**src/rtl/cordic_scheduler.sv**
```systemverilog
// Round-robin scheduler sharing one iterative CORDIC among NCH I/Q channels.
// Optional WAIT-state watchdog is compiled in when CORDIC_WDT_EN is defined.
module cordic_scheduler #(
  parameter int unsigned WIDTH   = 42,
  parameter int unsigned NCH     = 4,
  parameter int unsigned CHW     = 2,
  parameter int unsigned TIMEOUT = 1023
) (
  input  logic                 clk,
  input  logic                 reset,
  input  logic [NCH-1:0]       ch_valid,
  input  logic [NCH*WIDTH-1:0] ch_I,
  input  logic [NCH*WIDTH-1:0] ch_Q,
  input  logic                 clear_overrun,
  output logic                 cordic_valid_in,
  output logic [WIDTH-1:0]     cordic_I,
  output logic [WIDTH-1:0]     cordic_Q,
  input  logic                 cordic_valid_out,
  input  logic [WIDTH-1:0]     cordic_phase,
  input  logic [WIDTH-1:0]     cordic_mag,
  output logic                 res_valid,
  output logic [CHW-1:0]       res_ch,
  output logic [WIDTH-1:0]     res_phase,
  output logic [WIDTH-1:0]     res_mag,
  output logic                 busy,
  output logic [NCH-1:0]       overrun,
  output logic                 timeout_err
);

  typedef enum logic [1:0] {StIdle, StIssue, StWait} state_e;

  state_e           state_q, state_d;
  logic [WIDTH-1:0] slot_i_q [NCH];
  logic [WIDTH-1:0] slot_i_d [NCH];
  logic [WIDTH-1:0] slot_q_q [NCH];
  logic [WIDTH-1:0] slot_q_d [NCH];
  logic [NCH-1:0]   pending_q, pending_d;
  logic [NCH-1:0]   overrun_q, overrun_d;
  logic [CHW-1:0]   rr_ptr_q, rr_ptr_d;
  logic [CHW-1:0]   cur_ch_q, cur_ch_d;
  logic [WIDTH-1:0] cor_i_q, cor_i_d;
  logic [WIDTH-1:0] cor_q_q, cor_q_d;
  logic             cor_vld_q, cor_vld_d;
  logic             res_vld_q, res_vld_d;
  logic [CHW-1:0]   res_ch_q, res_ch_d;
  logic [WIDTH-1:0] res_phase_q, res_phase_d;
  logic [WIDTH-1:0] res_mag_q, res_mag_d;

  logic             gnt_found;
  logic [CHW-1:0]   gnt_idx;
  logic [NCH-1:0]   taken;
  logic             wdt_expired;

  // Cyclic search for the first pending slot at or after rr_ptr_q.
  always_comb begin
    int unsigned    idx;
    logic [CHW-1:0] idx_c;
    idx       = 0;
    idx_c     = '0;
    gnt_found = 1'b0;
    gnt_idx   = '0;
    for (int i = 0; i < NCH; i++) begin
      idx = int'(rr_ptr_q) + i;
      if (idx >= NCH) idx = idx - NCH;
      idx_c = CHW'(idx);
      if (!gnt_found && pending_q[idx_c]) begin
        gnt_found = 1'b1;
        gnt_idx   = idx_c;
      end
    end
  end

  always_comb begin
    state_d     = state_q;
    rr_ptr_d    = rr_ptr_q;
    cur_ch_d    = cur_ch_q;
    cor_i_d     = cor_i_q;
    cor_q_d     = cor_q_q;
    cor_vld_d   = 1'b0;
    res_vld_d   = 1'b0;
    res_ch_d    = res_ch_q;
    res_phase_d = res_phase_q;
    res_mag_d   = res_mag_q;
    taken       = '0;
    slot_i_d    = slot_i_q;
    slot_q_d    = slot_q_q;

    unique case (state_q)
      StIdle: begin
        if (gnt_found) begin
          taken[gnt_idx] = 1'b1;
          cor_i_d        = slot_i_q[gnt_idx];
          cor_q_d        = slot_q_q[gnt_idx];
          cur_ch_d       = gnt_idx;
          rr_ptr_d       = (gnt_idx == CHW'(NCH - 1)) ? '0 : gnt_idx + CHW'(1);
          cor_vld_d      = 1'b1;
          state_d        = StIssue;
        end
      end
      StIssue: state_d = StWait;
      StWait: begin
        if (cordic_valid_out) begin
          res_vld_d   = 1'b1;
          res_ch_d    = cur_ch_q;
          res_phase_d = cordic_phase;
          res_mag_d   = cordic_mag;
          state_d     = StIdle;
        end else if (wdt_expired) begin
          state_d = StIdle;
        end
      end
      default: state_d = StIdle;
    endcase

    // A slot issued this cycle hands its old value to the CORDIC, so a new
    // sample landing in it is not an overwrite.
    pending_d = (pending_q & ~taken) | ch_valid;
    overrun_d = (clear_overrun ? '0 : overrun_q) | (ch_valid & pending_q & ~taken);
    for (int k = 0; k < NCH; k++) begin
      if (ch_valid[k]) begin
        slot_i_d[k] = ch_I[k*WIDTH +: WIDTH];
        slot_q_d[k] = ch_Q[k*WIDTH +: WIDTH];
      end
    end
  end

  always_ff @(posedge clk) begin
    if (!reset) begin
      state_q     <= StIdle;
      pending_q   <= '0;
      overrun_q   <= '0;
      rr_ptr_q    <= '0;
      cur_ch_q    <= '0;
      cor_i_q     <= '0;
      cor_q_q     <= '0;
      cor_vld_q   <= 1'b0;
      res_vld_q   <= 1'b0;
      res_ch_q    <= '0;
      res_phase_q <= '0;
      res_mag_q   <= '0;
      for (int k = 0; k < NCH; k++) begin
        slot_i_q[k] <= '0;
        slot_q_q[k] <= '0;
      end
    end else begin
      state_q     <= state_d;
      pending_q   <= pending_d;
      overrun_q   <= overrun_d;
      rr_ptr_q    <= rr_ptr_d;
      cur_ch_q    <= cur_ch_d;
      cor_i_q     <= cor_i_d;
      cor_q_q     <= cor_q_d;
      cor_vld_q   <= cor_vld_d;
      res_vld_q   <= res_vld_d;
      res_ch_q    <= res_ch_d;
      res_phase_q <= res_phase_d;
      res_mag_q   <= res_mag_d;
      slot_i_q    <= slot_i_d;
      slot_q_q    <= slot_q_d;
    end
  end

`ifdef CORDIC_WDT_EN
  localparam int unsigned WdtW = $clog2(TIMEOUT + 1);

  logic [WdtW-1:0] wdt_q, wdt_d;
  logic            timeout_q, timeout_d;

  // wdt_q counts completed WAIT cycles; expiry lands on the TIMEOUT-th one.
  assign wdt_expired = (wdt_q == WdtW'(TIMEOUT - 1));

  always_comb begin
    wdt_d     = wdt_q;
    timeout_d = timeout_q;
    if (state_q == StIssue) begin
      wdt_d = '0;
    end else if (state_q == StWait && !cordic_valid_out) begin
      if (wdt_expired) timeout_d = 1'b1;
      else             wdt_d     = wdt_q + WdtW'(1);
    end
  end

  always_ff @(posedge clk) begin
    if (!reset) begin
      wdt_q     <= '0;
      timeout_q <= 1'b0;
    end else begin
      wdt_q     <= wdt_d;
      timeout_q <= timeout_d;
    end
  end

  assign timeout_err = timeout_q;
`else
  logic unused_timeout;
  assign unused_timeout = ^TIMEOUT;
  assign wdt_expired    = 1'b0;
  assign timeout_err    = 1'b0;
`endif

  assign cordic_valid_in = cor_vld_q;
  assign cordic_I        = cor_i_q;
  assign cordic_Q        = cor_q_q;
  assign res_valid       = res_vld_q;
  assign res_ch          = res_ch_q;
  assign res_phase       = res_phase_q;
  assign res_mag         = res_mag_q;
  assign busy            = (state_q != StIdle);
  assign overrun         = overrun_q;

endmodule
```
**config.mk**
```make
export PLATFORM = ihp-sg13g2
export DESIGN_NAME = cordic_scheduler
export DESIGN_NICKNAME = d
export VERILOG_FILES = /design/src/rtl/cordic_scheduler.sv
export SDC_FILE = /design/constraint.sdc
export NUM_CORES = 1
export LEC_CHECK = 0
export BUFFER_PORTS_ARGS = -buffer_cell sg13g2_buf_2
export CAP_MARGIN = 10
export CORE_UTILIZATION = 54
export DETAILED_ROUTE_END_ITERATION = 16
export PLACE_DENSITY = 0.81
export SKIP_LAST_GASP = 1
export SLEW_MARGIN = 20
export SYNTH_ARGS = -nofsm -noshare
export SYNTH_HDL_FRONTEND = slang
export SYNTH_SLANG_ARGS = --single-unit
```
**constraint.sdc**
```tcl
create_clock -name clk -period 1.5 [get_ports clk]
set_input_delay 0.45 -clock clk [delete_from_list [all_inputs] [get_ports clk]]
set_output_delay 0.45 -clock clk [all_outputs]
set_load 0.1 [all_outputs]
```
# Word level (Yosys, flattened, before mapping)
# Cells that the tools add are included.
dict set report totals {
  reg_bits 522
  out_inout_bits 178
  inputBits 428
}
dict set report classes {
  magnitude_cmp 11
  muxes 37
  n_bitwise 7
  n_addsub 8
  reduce_logical 14
  n_eq_ne 5
}
# op count
set op_table {}
lappend op_table {{42-bit binary-select mux with 2-bit select} 2}
lappend op_table {{42-bit 2-to-1 mux} 4}
lappend op_table {{2-bit 2-to-1 mux} 11}
lappend op_table {{2-bit by 3-bit < comparator with 1-bit output, second input constant} 5}
lappend op_table {{4-bit bitwise AND} 3}
lappend op_table {{3-bit >= comparator, second input constant} 4}
lappend op_table {{4-bit 2-to-1 mux} 3}
lappend op_table {{1-bit 2-to-1 mux} 11}
lappend op_table {{2-bit AND reduction} 5}
lappend op_table {{1-bit binary-select mux with 2-bit select} 4}
lappend op_table {{4-bit OR} 2}
lappend op_table {{2-bit by 1-bit subtractor with 2-bit output, second input constant} 4}
lappend op_table {{2-bit by 2-bit adder with 3-bit output, second input constant} 2}
lappend op_table {{2-bit one-hot mux with 3 select lines} 1}
lappend op_table {{2-bit equality test, second input constant} 2}
lappend op_table {{1-bit logical AND} 4}
lappend op_table {{2-bit != test, second input constant} 2}
lappend op_table {{4-bit NOT} 1}
lappend op_table {{2-bit by 1-bit adder with 3-bit output, second input constant} 1}
lappend op_table {{2-bit by 3-bit >= comparator with 1-bit output, second input constant} 1}
lappend op_table {{1-bit zero test} 3}
lappend op_table {{2-bit NOT with 3-bit output} 1}
lappend op_table {{2-bit by 1-bit adder with 2-bit output, second input constant} 1}
lappend op_table {{1-bit demux with 2-bit select} 1}
lappend op_table {{4 further kinds} 4}

# Logic depth before layout (Yosys ltp)
# Gate-level depths: netlist (run 1).
dict set report logic_depth {
  word_depth 23
  depth_mapped 9
}

# Worst setup path before layout (run 1)
# OpenSTA, ideal clock, no wires.
dict set report synth_timing {
  path_type {reg-to-reg}
  from {reg state_q[0]}
  to {reg cor_i_q[38], in the netlist cordic_I[38]}
  stages_incl_launch_ff 8
  n_path_buf 2
  required_time_ps 1373
  setup_slack_ps 271
  period_less_slack_ps 1229
  setup_time_ps 127
  arrival_ps 1101
  cell_sequence {dfrbpq_1 nor2_2 inv_1 a21o_1 buf_4 buf_2 a221oi_1 a21oi_2}
}
dict set report synth_between {
  elab_chain_cells 2
}
# element line_no
set synth_rtl {}
lappend synth_rtl {{start: declaration} 32} ;# state_e state_q, state_d;
lappend synth_rtl {{start signal: assignment} 129} ;# state_q <= StIdle;
lappend synth_rtl {{start signal: assignment} 146} ;# state_q <= state_d;
lappend synth_rtl {{2-bit zero test} 88} ;# unique case (state_q)
lappend synth_rtl {{2-bit AND reduction (no source line)} --}
lappend synth_rtl {{end signal: assignment} 151} ;# cor_i_q <= cor_i_d;
lappend synth_rtl {{end: declaration} 41} ;# logic [WIDTH-1:0] cor_i_q, cor_i_d;
# No other way between the ends.
# A chain may end at the register's enable or synchronous reset.

# Worst setup path after layout (run 1)
dict set report layout_timing {
  from {reg pending_q[3]}
  to {reg cor_q_q[2], in the netlist cordic_Q[2]}
}
dict set report layout_between {
  elab_chain_cells 16
  word_cells_on_any_way 27
  cone_classes {mux (19); bitwise (1); reduce/logical (7)}
}
# element line_no
set layout_rtl {}
lappend layout_rtl {{start: declaration} 37} ;# logic [NCH-1:0] pending_q, pending_d;
lappend layout_rtl {{start signal: assignment} 147} ;# pending_q <= pending_d;
lappend layout_rtl {{1-bit binary-select mux with 2-bit select} 66} ;# if (!gnt_found && pending_q[idx_c]) begin
lappend layout_rtl {{1-bit 2-to-1 mux (not written as such)} 66}
lappend layout_rtl {{1-bit 2-to-1 mux} 66}
lappend layout_rtl {{1-bit zero test} 66}
lappend layout_rtl {{1-bit logical AND} 66}
lappend layout_rtl {{1-bit 2-to-1 mux} 66}
lappend layout_rtl {{1-bit zero test} 66}
lappend layout_rtl {{1-bit logical AND} 66}
lappend layout_rtl {{1-bit 2-to-1 mux} 66}
lappend layout_rtl {{1-bit zero test} 66}
lappend layout_rtl {{1-bit logical AND} 66}
lappend layout_rtl {{2-bit 2-to-1 mux} 66}
lappend layout_rtl {{2-bit NOT with 3-bit output (not written as such)} 93} ;# cor_q_d = slot_q_q[gnt_idx];
lappend layout_rtl {{42-bit binary-select mux with 2-bit select} 93}
lappend layout_rtl {{42-bit 2-to-1 mux (not written as such) (2 in a row)} 93}
lappend layout_rtl {{end signal: assignment} 152} ;# cor_q_q <= cor_q_d;
lappend layout_rtl {{end: declaration} 42} ;# logic [WIDTH-1:0] cor_q_q, cor_q_d;
# Several ways; a longest one is shown, not always the timed one. The select of a mux whose other input is x is not followed.

==> results of run 1 <==
[worst min path at each step]
stage                          endpoint  slack, ps  cells after the start
after floorplan               res_ch[0]        270                      2
after detailed placement  slot_i_q[135]        290                      2
final                      slot_i_q[98]        300                      3
after global placement       overrun[0]        290                      2
after global routing       slot_i_q[14]        240                      3
after CTS                  slot_i_q[30]        200                      3
[metal layers]
layer	vias to the layer above	share of wire	wire [um]
Metal1	11453	-	-
Metal2	10349	0.49	59190
Metal3	770	0.46	55600
Metal4	6	0.050	6075
Metal5	-	0.00021	25
[sequential cells by signal (all words and copies together) (netlist names)]
name	flops
cur_ch_q	2
pending_q	4
slot_i_q	168
cordic_Q	42
cordic_I	42
rr_ptr_q	2
res_phase	42
res_valid	1
cordic_valid_in	1
res_mag	42
state_q	2
overrun	4
slot_q_q	168
res_ch	2
[synthesized netlist by cell type (23+ instances only)]
master    count  area, um2
mux2_1       84       1524
buf_8        23      542.5
buf_1        99      718.5
nand2b_1    170       1542
dfrbpq_1    522      25570
o21ai_1     177       1606
a21o_1       56      711.2
inv_1        43      234.1
buf_2        61      553.4
nand2_1     513       3723
a21oi_2      79       1147
a221oi_1     87       1263
and2_1       84      762.0
a21oi_1     386       3502
and3_1       33      419.1
buf_4        37      537.1
nand3_1      58      526.2
[cell families (layout without fill, tap and decap cells)]
| group | after synthesis | after routing |
|---|---|---|
| AND/OR/NAND/NOR | 888 | 888 |
| other | 2 | 523 |
| buffers and inverters | 284 | 1160 |
| AO/OA/AOI/OAI | 786 | 786 |
| multiplexers | 84 | 84 |
| flip-flops | 522 | 522 |
[power breakdown]
part / switching [W] / internal (W)
Sequential: 0.000424 / 0.0200
Combinational: 0.00386 / 0.00170
Clock: 0.00447 / 0.00947
Total: 0.00875 / 0.0312
[final cells by class]
cell class	instances	share of cell area
Clock buffer	98	0.07352
Inverter	44	0.003991
Multi-Input combinational cell	1758	0.2822
Sequential cell	522	0.4230
Tie cell	523	0.06277
Timing Repair Buffer	1018	0.1545
[per-stage QoR]
step                      utilization  setup TNS, ps
after floorplan                     -              0
after global placement         0.6672              0
after detailed placement       0.6673              0
after CTS                      0.7204              0
after global routing           0.7212         -91.47
final                          0.7212              0
[worst min-delay path: cells and delay by family]
family | cells | cell delay, ps
buffers and inverters | 1 | 60
AO/OA/AOI/OAI | 1 | 50
AND/OR/NAND/NOR | 1 | 30
[timing repair]
item	in CTS	in global routing
gates resized for setup	1	12
pin swaps	0	4
setup buffers	0	4
endpoints found under the setup margin	1	46
endpoints found under the hold margin	0	0
gates cloned	0	0
==> metrics.csv, run 1 <==
metric,value,unit
tritoncts,built,
drt-initial-drc-count,1673,
multi_input_area,17060,um2
grt_pass1_vias,23008,
grt_max_degree,17,
regArea,25580,um2
layout-drive-gt1-share,0.2357,
violations,fanout limit,
p_per_area,660.8,nW/um2
post_drt_wl_per_cell,30.51,um
cts.hold.buffers_added,0,
crit_fanout,7,
synth_compound_area_frac,0.1785,
metal2_usage,0.3396,
vias,22578,
clockBufferDepth,3,
antenna_found_initial,0,
use_metal3,0.2354,
ys_ff_latch,522,
synth_cell_types,34,
nNetsFinal,4378,
clk_latency,320,ps
syn2layout_area_growth,31.02,%
setup-violations-final,0,
gp_congestion,0.5995,
end_kind,register,
start_util,0.5505,
cts.sinks,522,
clockRootBuffer,buf_16,
syn_area,46150,um2
dpl.hpwl,96.21,mm
cap_violations,0,
top_usage_layer,Metal2,
grt_overflow,0,
min_from,ch_I[56],
mostFrequentLayoutCells,"buf_2 (682), tiehi (522), dfrbpq_1 (518), nand2_1 (513), a21oi_1 (386)",
grtUsagemetal4,0.006694,
clk_pin_slew_worst_paths,30,ps
clock.fmax,693.9,MHz
max_stage_delay,220,ps
synthFlopType,dfrbpq_1,
tap_cells,0,
peakVddDrop,0.01115,V
worstSetupPathType,register to register,
avgSynthCellArea,17.99,um2
tightest_slew,318.6,ps
yosys-mux-area-fraction,0.03302,
seq_area_frac_synth,0.5541,
numPortBuffers,604,
cp_slowest_cell,a221oi_1,
crit_end,cordic_Q[2],
routed_wl,120.9,mm
finClkSkew,7.956,ps
layout_min_cycle_time,1441,ps
whs,297.7,ps
final_common_cell,buf_2,
h-tree-depth,4,
hold_viol,0,
core-area,83840,um2
period_share,0.9607,
ant_nets,0,
timing.final.ws_setup,58.97,ps
cp_num_buf_inv,4,
synth_comb_area_leader,compound AO/OA/AOI/OAI gates,
grt_pass1_wl,175.6,mm
p_leak,1891,nW
drv_fanout,1,
synth-simple-area-share,0.1582,
viasPerCell,5.697,
die_area,107200,um2
place_area,55950,um2
dp_slack,67.37,ps
cp_data_required_time,1700,ps
synth_xor_area_frac,0,
dp_cells,3861,
status,"finished, violations left",
yosysWarnings,1,
start_kind,register,
critPathArrivalTime,1640,ps
r2r_start,pending_q[3],
die_w,327.3,um
grt_use_total,0.1430,
fillCellCount,3749,
cp_top_family,buffers and inverters,
syn_inst,2566,
r2r_slack,60,ps
ios,606,
reg2regPathDepth,8,
crit_start,pending_q[3],
final_cell_count_no_fill,3963,
die_h,327.3,um
path_cells,buf_1 > or2_1 > a221oi_1 > buf_4 > buf_2 > buf_1 > a221oi_1 > a21oi_1,
power,0.03996,W
std_cell_rows,76,
numCtsBuffers,83,
drv_slew,0,
cp_num_cells,8,
min_path_type,input pin to register,
slew_headroom,0.8730,
grt_setup_unrepaired,yes,
insertedDiodeCount,0,
timing.rr.end,cordic_Q[2],
firstDrtPassIters,5,
final_area,60470,um2
drc_errors,0,
Power figures use the tool's default switching activity.
==> inputs of run 2 (changes only) <==
- CORE_MARGIN: default -> 25
==> run 2 against run 1 <==
The run still ends with fanout limit unresolved. Cell count up 0.43%. Utilization rose by 0.28 points. Largest cell class unchanged. Clock power about the same. Sequential power barely moved. Power increased by 0.14%. Setup slack better by 20 ps. Critical path depth down 1. Wire length increased by 4.4%. Sequential cell count unchanged. Clock-buffer cell count unchanged.
==> metrics.csv, run 2 (synthesis gave the netlist of run 1 again) <==
metric,value,unit
status,"finished, violations left",
violations,fanout limit,
cap_violations,0,
clock.fmax,703.8,MHz
gp_congestion,0.6157,
firstDrtPassIters,5,
tap_cells,0,
std_cell_rows,76,
final_area,60700,um2
die_w,342.3,um
ant_nets,0,
clk_pin_slew_worst_paths,20,ps
slew_headroom,0.8922,
end_kind,register,
die_area,117200,um2
cts.sinks,522,
post_drt_wl_per_cell,31.71,um
dp_slack,-42.84,ps
antenna_found_initial,0,
nNetsFinal,4395,
viasPerCell,5.676,
clk_latency,330,ps
grt_use_total,0.1364,
largest_registers,"slot_i_q (168), slot_q_q (168)",
power,0.04001,W
place_area,56190,um2
tritoncts,built,
cp_slowest_cell,or3_2,
start_kind,register,
h-tree-depth,4,
path_cells,o21ai_1 > or3_2 > buf_1 > buf_1 > and3_1 > o21ai_1 > a21oi_2,
numCtsBuffers,83,
drv_fanout,1,
die_h,342.3,um
finClkSkew,9.419,ps
start_util,0.5505,
cp_data_required_time,1700,ps
hold_viol,0,
min_path_type,register to register,
routed_wl,126.2,mm
finalSetupTns,0,ps
tightest_slew,270.3,ps
clockBufferDepth,3,
grt_pass1_wl,181.7,mm
critPathArrivalTime,1620,ps
drt-initial-drc-count,1771,
syn2layout_area_growth,31.53,%
numPortBuffers,604,
fillCellCount,3676,
grt_pass1_vias,23246,
p_per_area,659.2,nW/um2
drc_errors,0,
layout_min_cycle_time,1421,ps
clockRootBuffer,buf_16,
mostFrequentLayoutCells,"buf_2 (680), tiehi (522), dfrbpq_1 (520), nand2_1 (513), a21oi_1 (386)",
peakVddDrop,0.02493,V
worstSetupPathType,register to register,
final_common_cell,buf_2,
layout-drive-gt1-share,0.2364,
insertedDiodeCount,0,
p_leak,1893,nW
max_stage_delay,270,ps
drv_slew,0,
ios,606,
period_share,0.9472,
grt_max_degree,17,
crit_fanout,8,
grt_overflow,0,
timing.final.ws_setup,79.14,ps
vias,22590,
setup-violations-final,0,
cts.hold.buffers_added,0,
dpl.hpwl,101.5,mm
core-area,83840,um2
fin_util,0.7240,
run 2: stage by stage:
stage	instances	hold WS [ps]
detailed placement	3878	287.9
global placement	3872	284.9
finish	3980	294.5
global route	3980	222.4
CTS	3977	226.7
floorplan	3087	274.9
run 2: final timing paths:
path	slack [ps]	cells past startpoint	endpoint	startpoint
hold reg to reg	290	2	overrun[0]	overrun[0]
hold / removal	290	2	overrun[0]	overrun[0]
setup / recovery	80	7	cordic_Q[40]	pending_q[1]
setup reg to reg	80	7	cordic_Q[40]	pending_q[1]
run 2: routing by layer:
metal   GRT usage  up-vias  routed length [um]
Metal5  0.0003207        -                  80
Metal3     0.2271      755               58410
Metal1          -    11485                   -
Metal4   0.005776        4                6584
Metal2     0.3215    10346               61130
run 2: critical path, delay by kind of cell, from the launching register on:
kind,cells,cell delay [ps]
and+or+nand+nor,2,410
AOI/OAI and AO/OA,3,350
buffers and inverters,2,300
DFF,1,240
run 2: cell type report:
| type | count | area, um2 | share of cell area |
|---|---|---|---|
| Clock buffer | 98 | 4445 | 0.07323 |
| Inverter | 44 | 243.1 | 0.004005 |
| Multi-Input combinational cell | 1758 | 17060 | 0.2811 |
| Sequential cell | 522 | 25580 | 0.4213 |
| Tie cell | 523 | 3796 | 0.06253 |
| Timing Repair Buffer | 1035 | 9576 | 0.1578 |
run 2: what timing repair did:
item	CTS	global route
pin swaps	1	7
resized for setup	1	12
setup buffers	1	3
endpoints found under the setup margin	3	65
run 2: where the power goes:
group	internal (W)	total (W)	switching, W
combinational	0.00175	0.00563	0.00388
sequential	0.0200	0.0204	0.000424
clock	0.00947	0.0139	0.00446
total	0.0312	0.0400	0.00876
==> inputs of run 3 (changes only) <==
- clock period: 1.5 -> 1.4 ns (I/O delays scaled with it)
==> run 3 against run 2 <==
The flow still finishes with violations (fanout limit). Cell area rose by 0.77%. Utilization rose by 0.55 points. Sequential cell count did not move. Setup slack got worse by 44 ps. First-iteration DRC count fell by 13%. Register-to-register slack got worse by 40 ps. Sequential power rose by 7%. Highest routed layer unchanged. Critical path depth rose by 1. Largest cell class unchanged. Cell count fell by 0.20%. Sequential share of layout area fell by 0.31 points. Combinational power rose by 10%.
==> metrics.csv, run 3 (synthesis gave the netlist of run 1 again) <==
metric,value,unit
status,"finished, violations left",
violations,fanout limit,
viasPerCell,5.659,
clockRootBuffer,buf_16,
drt-initial-drc-count,1542,
crit_fanout,8,
nNetsFinal,4387,
ant_nets,0,
drv_fanout,1,
tightest_slew,256.5,ps
die_w,342.3,um
p_leak,1892,nW
slew_headroom,0.8977,
timing.rr.end,cordic_I[11],
grt_overflow,0,
vias,22476,
worstSetupPathType,register to register,
antenna_found_initial,0,
critPathArrivalTime,1560,ps
setup-violations-final,0,
final_common_cell,buf_2,
multi_input_area,17070,um2
syn2layout_area_growth,32.53,%
clockBufferDepth,3,
period_share,0.9750,
drc_errors,0,
start_kind,register,
peakVddDrop,0.03770,V
wl_metal2,62.20,mm
grt_pass1_vias,23355,
grt_pass1_wl,180.0,mm
largest_registers,"slot_i_q (168), slot_q_q (168)",
core-area,83840,um2
r2r_slack,40,ps
die_h,342.3,um
firstDrtPassIters,5,
dpl.hpwl,101.6,mm
insertedDiodeCount,0,
cts.sinks,522,
std_cell_rows,76,
end_kind,register,
fin_util,0.7295,
crit_start,pending_q[0],
fillCellCount,3604,
clk_latency,330,ps
dp_cells,3869,
p_per_area,703.4,nW/um2
numPortBuffers,604,
grt_setup_unrepaired,yes,
die_area,117200,um2
crit_end,cordic_I[11],
cp_data_required_time,1600,ps
drv_slew,0,
post_drt_wl_per_cell,31.38,um
cts.hold.buffers_added,0,
tap_cells,0,
clock.fmax,732.6,MHz
final_cell_count_no_fill,3972,
layout_min_cycle_time,1365,ps
mostFrequentLayoutCells,"buf_2 (711), tiehi (522), dfrbpq_1 (517), nand2_1 (513), a21oi_1 (386)",
r2r_start,pending_q[0],
min_path_type,input pin to register,
routed_wl,124.7,mm
dr_wl_metal4,4.793,mm
reg2regPathDepth,8,
hold_viol,0,
grt_use_total,0.1345,
finClkSkew,9.009,ps
grt_max_degree,17,
numCtsBuffers,83,
clk_pin_slew_worst_paths,30,ps
layout-drive-gt1-share,0.2550,
gp_congestion,0.6119,
wl_metal3,57.52,mm
cap_violations,0,
ios,606,
h-tree-depth,4,
regArea,25580,um2
start_util,0.5505,
tritoncts,built,
-- run 3: cell types whose count changed in the layout (fill, tap and decap cells not counted) --
cell      previous run  this run
dfrbpq_1           520       517
buf_4               32        48
a21o_1              56        54
buf_1              289       213
buf_8               32        53
buf_2              680       711
inv_1               42        43
dfrbpq_2             2         5
a21o_2               0         2
inv_2                2         1
-- run 3: per-stage QoR --
step	setup TNS (ps)	total power, W	setup slack (ps)	cell area, um2	hold slack, ps
floorplan	0	0.02618	171.4	49930	274.9
global placement	-14.36	0.02797	-6.768	56500	284.0
detailed placement	-83.67	0.02808	-15.73	56540	288.2
CTS	-41.40	0.04288	-22.44	60990	199.0
global route	-154.3	0.04402	-25.43	61170	216.9
finish	0	0.04302	35.02	61170	267.7
-- run 3: repair_timing --
| action | in CTS | in global routing |
|---|---|---|
| gates resized for setup | 2 | 36 |
| pin swaps | 7 | 11 |
| endpoints found under the setup margin | 14 | 86 |
| hold endpoints to repair | 0 | 0 |
| setup buffers | 0 | 5 |
-- run 3: power breakdown --
group          switching (W)  internal [W]
Sequential          0.000454        0.0215
Combinational        0.00418       0.00203
Clock                0.00475        0.0101
-- run 3: cell type report --
cell class / instances / area share
Sequential cell: 522 / 0.4182
Multi-Input combinational cell: 1758 / 0.2790
Timing Repair Buffer: 1027 / 0.1640
Clock buffer: 98 / 0.07268
Tie cell: 523 / 0.06206
Inverter: 44 / 0.003945
-- run 3: worst max-delay path, stage by stage (launching register included) --
cell and delay (ps):
dfrbpq_2 190, buf_8 80, nor2b_1 70, o21ai_1 140, and3_1 200, buf_4 160, buf_2 170, a221oi_1 130
a21oi_2 80
-- run 3: worst min path at each step --
stage                            from       endpoint  slack, ps  cells after the start
after floorplan           cur_ch_q[0]      res_ch[0]        270                      2
after global placement     overrun[0]     overrun[0]        280                      2
final                        ch_Q[41]  slot_q_q[167]        270                      3
after global routing        ch_I[143]   slot_i_q[17]        220                      3
after CTS                    ch_I[87]   slot_i_q[45]        200                      3
after detailed placement    res_ch[0]      res_ch[0]        290                      2
-- run 3: metal layers --
layer   global-route usage  vias up  share of wire
Metal3              0.2250      666           0.46
Metal2              0.3193    10320           0.50
Metal1                   -    11480              -
Metal4            0.002780       10          0.038
Metal5                   0        -         0.0012
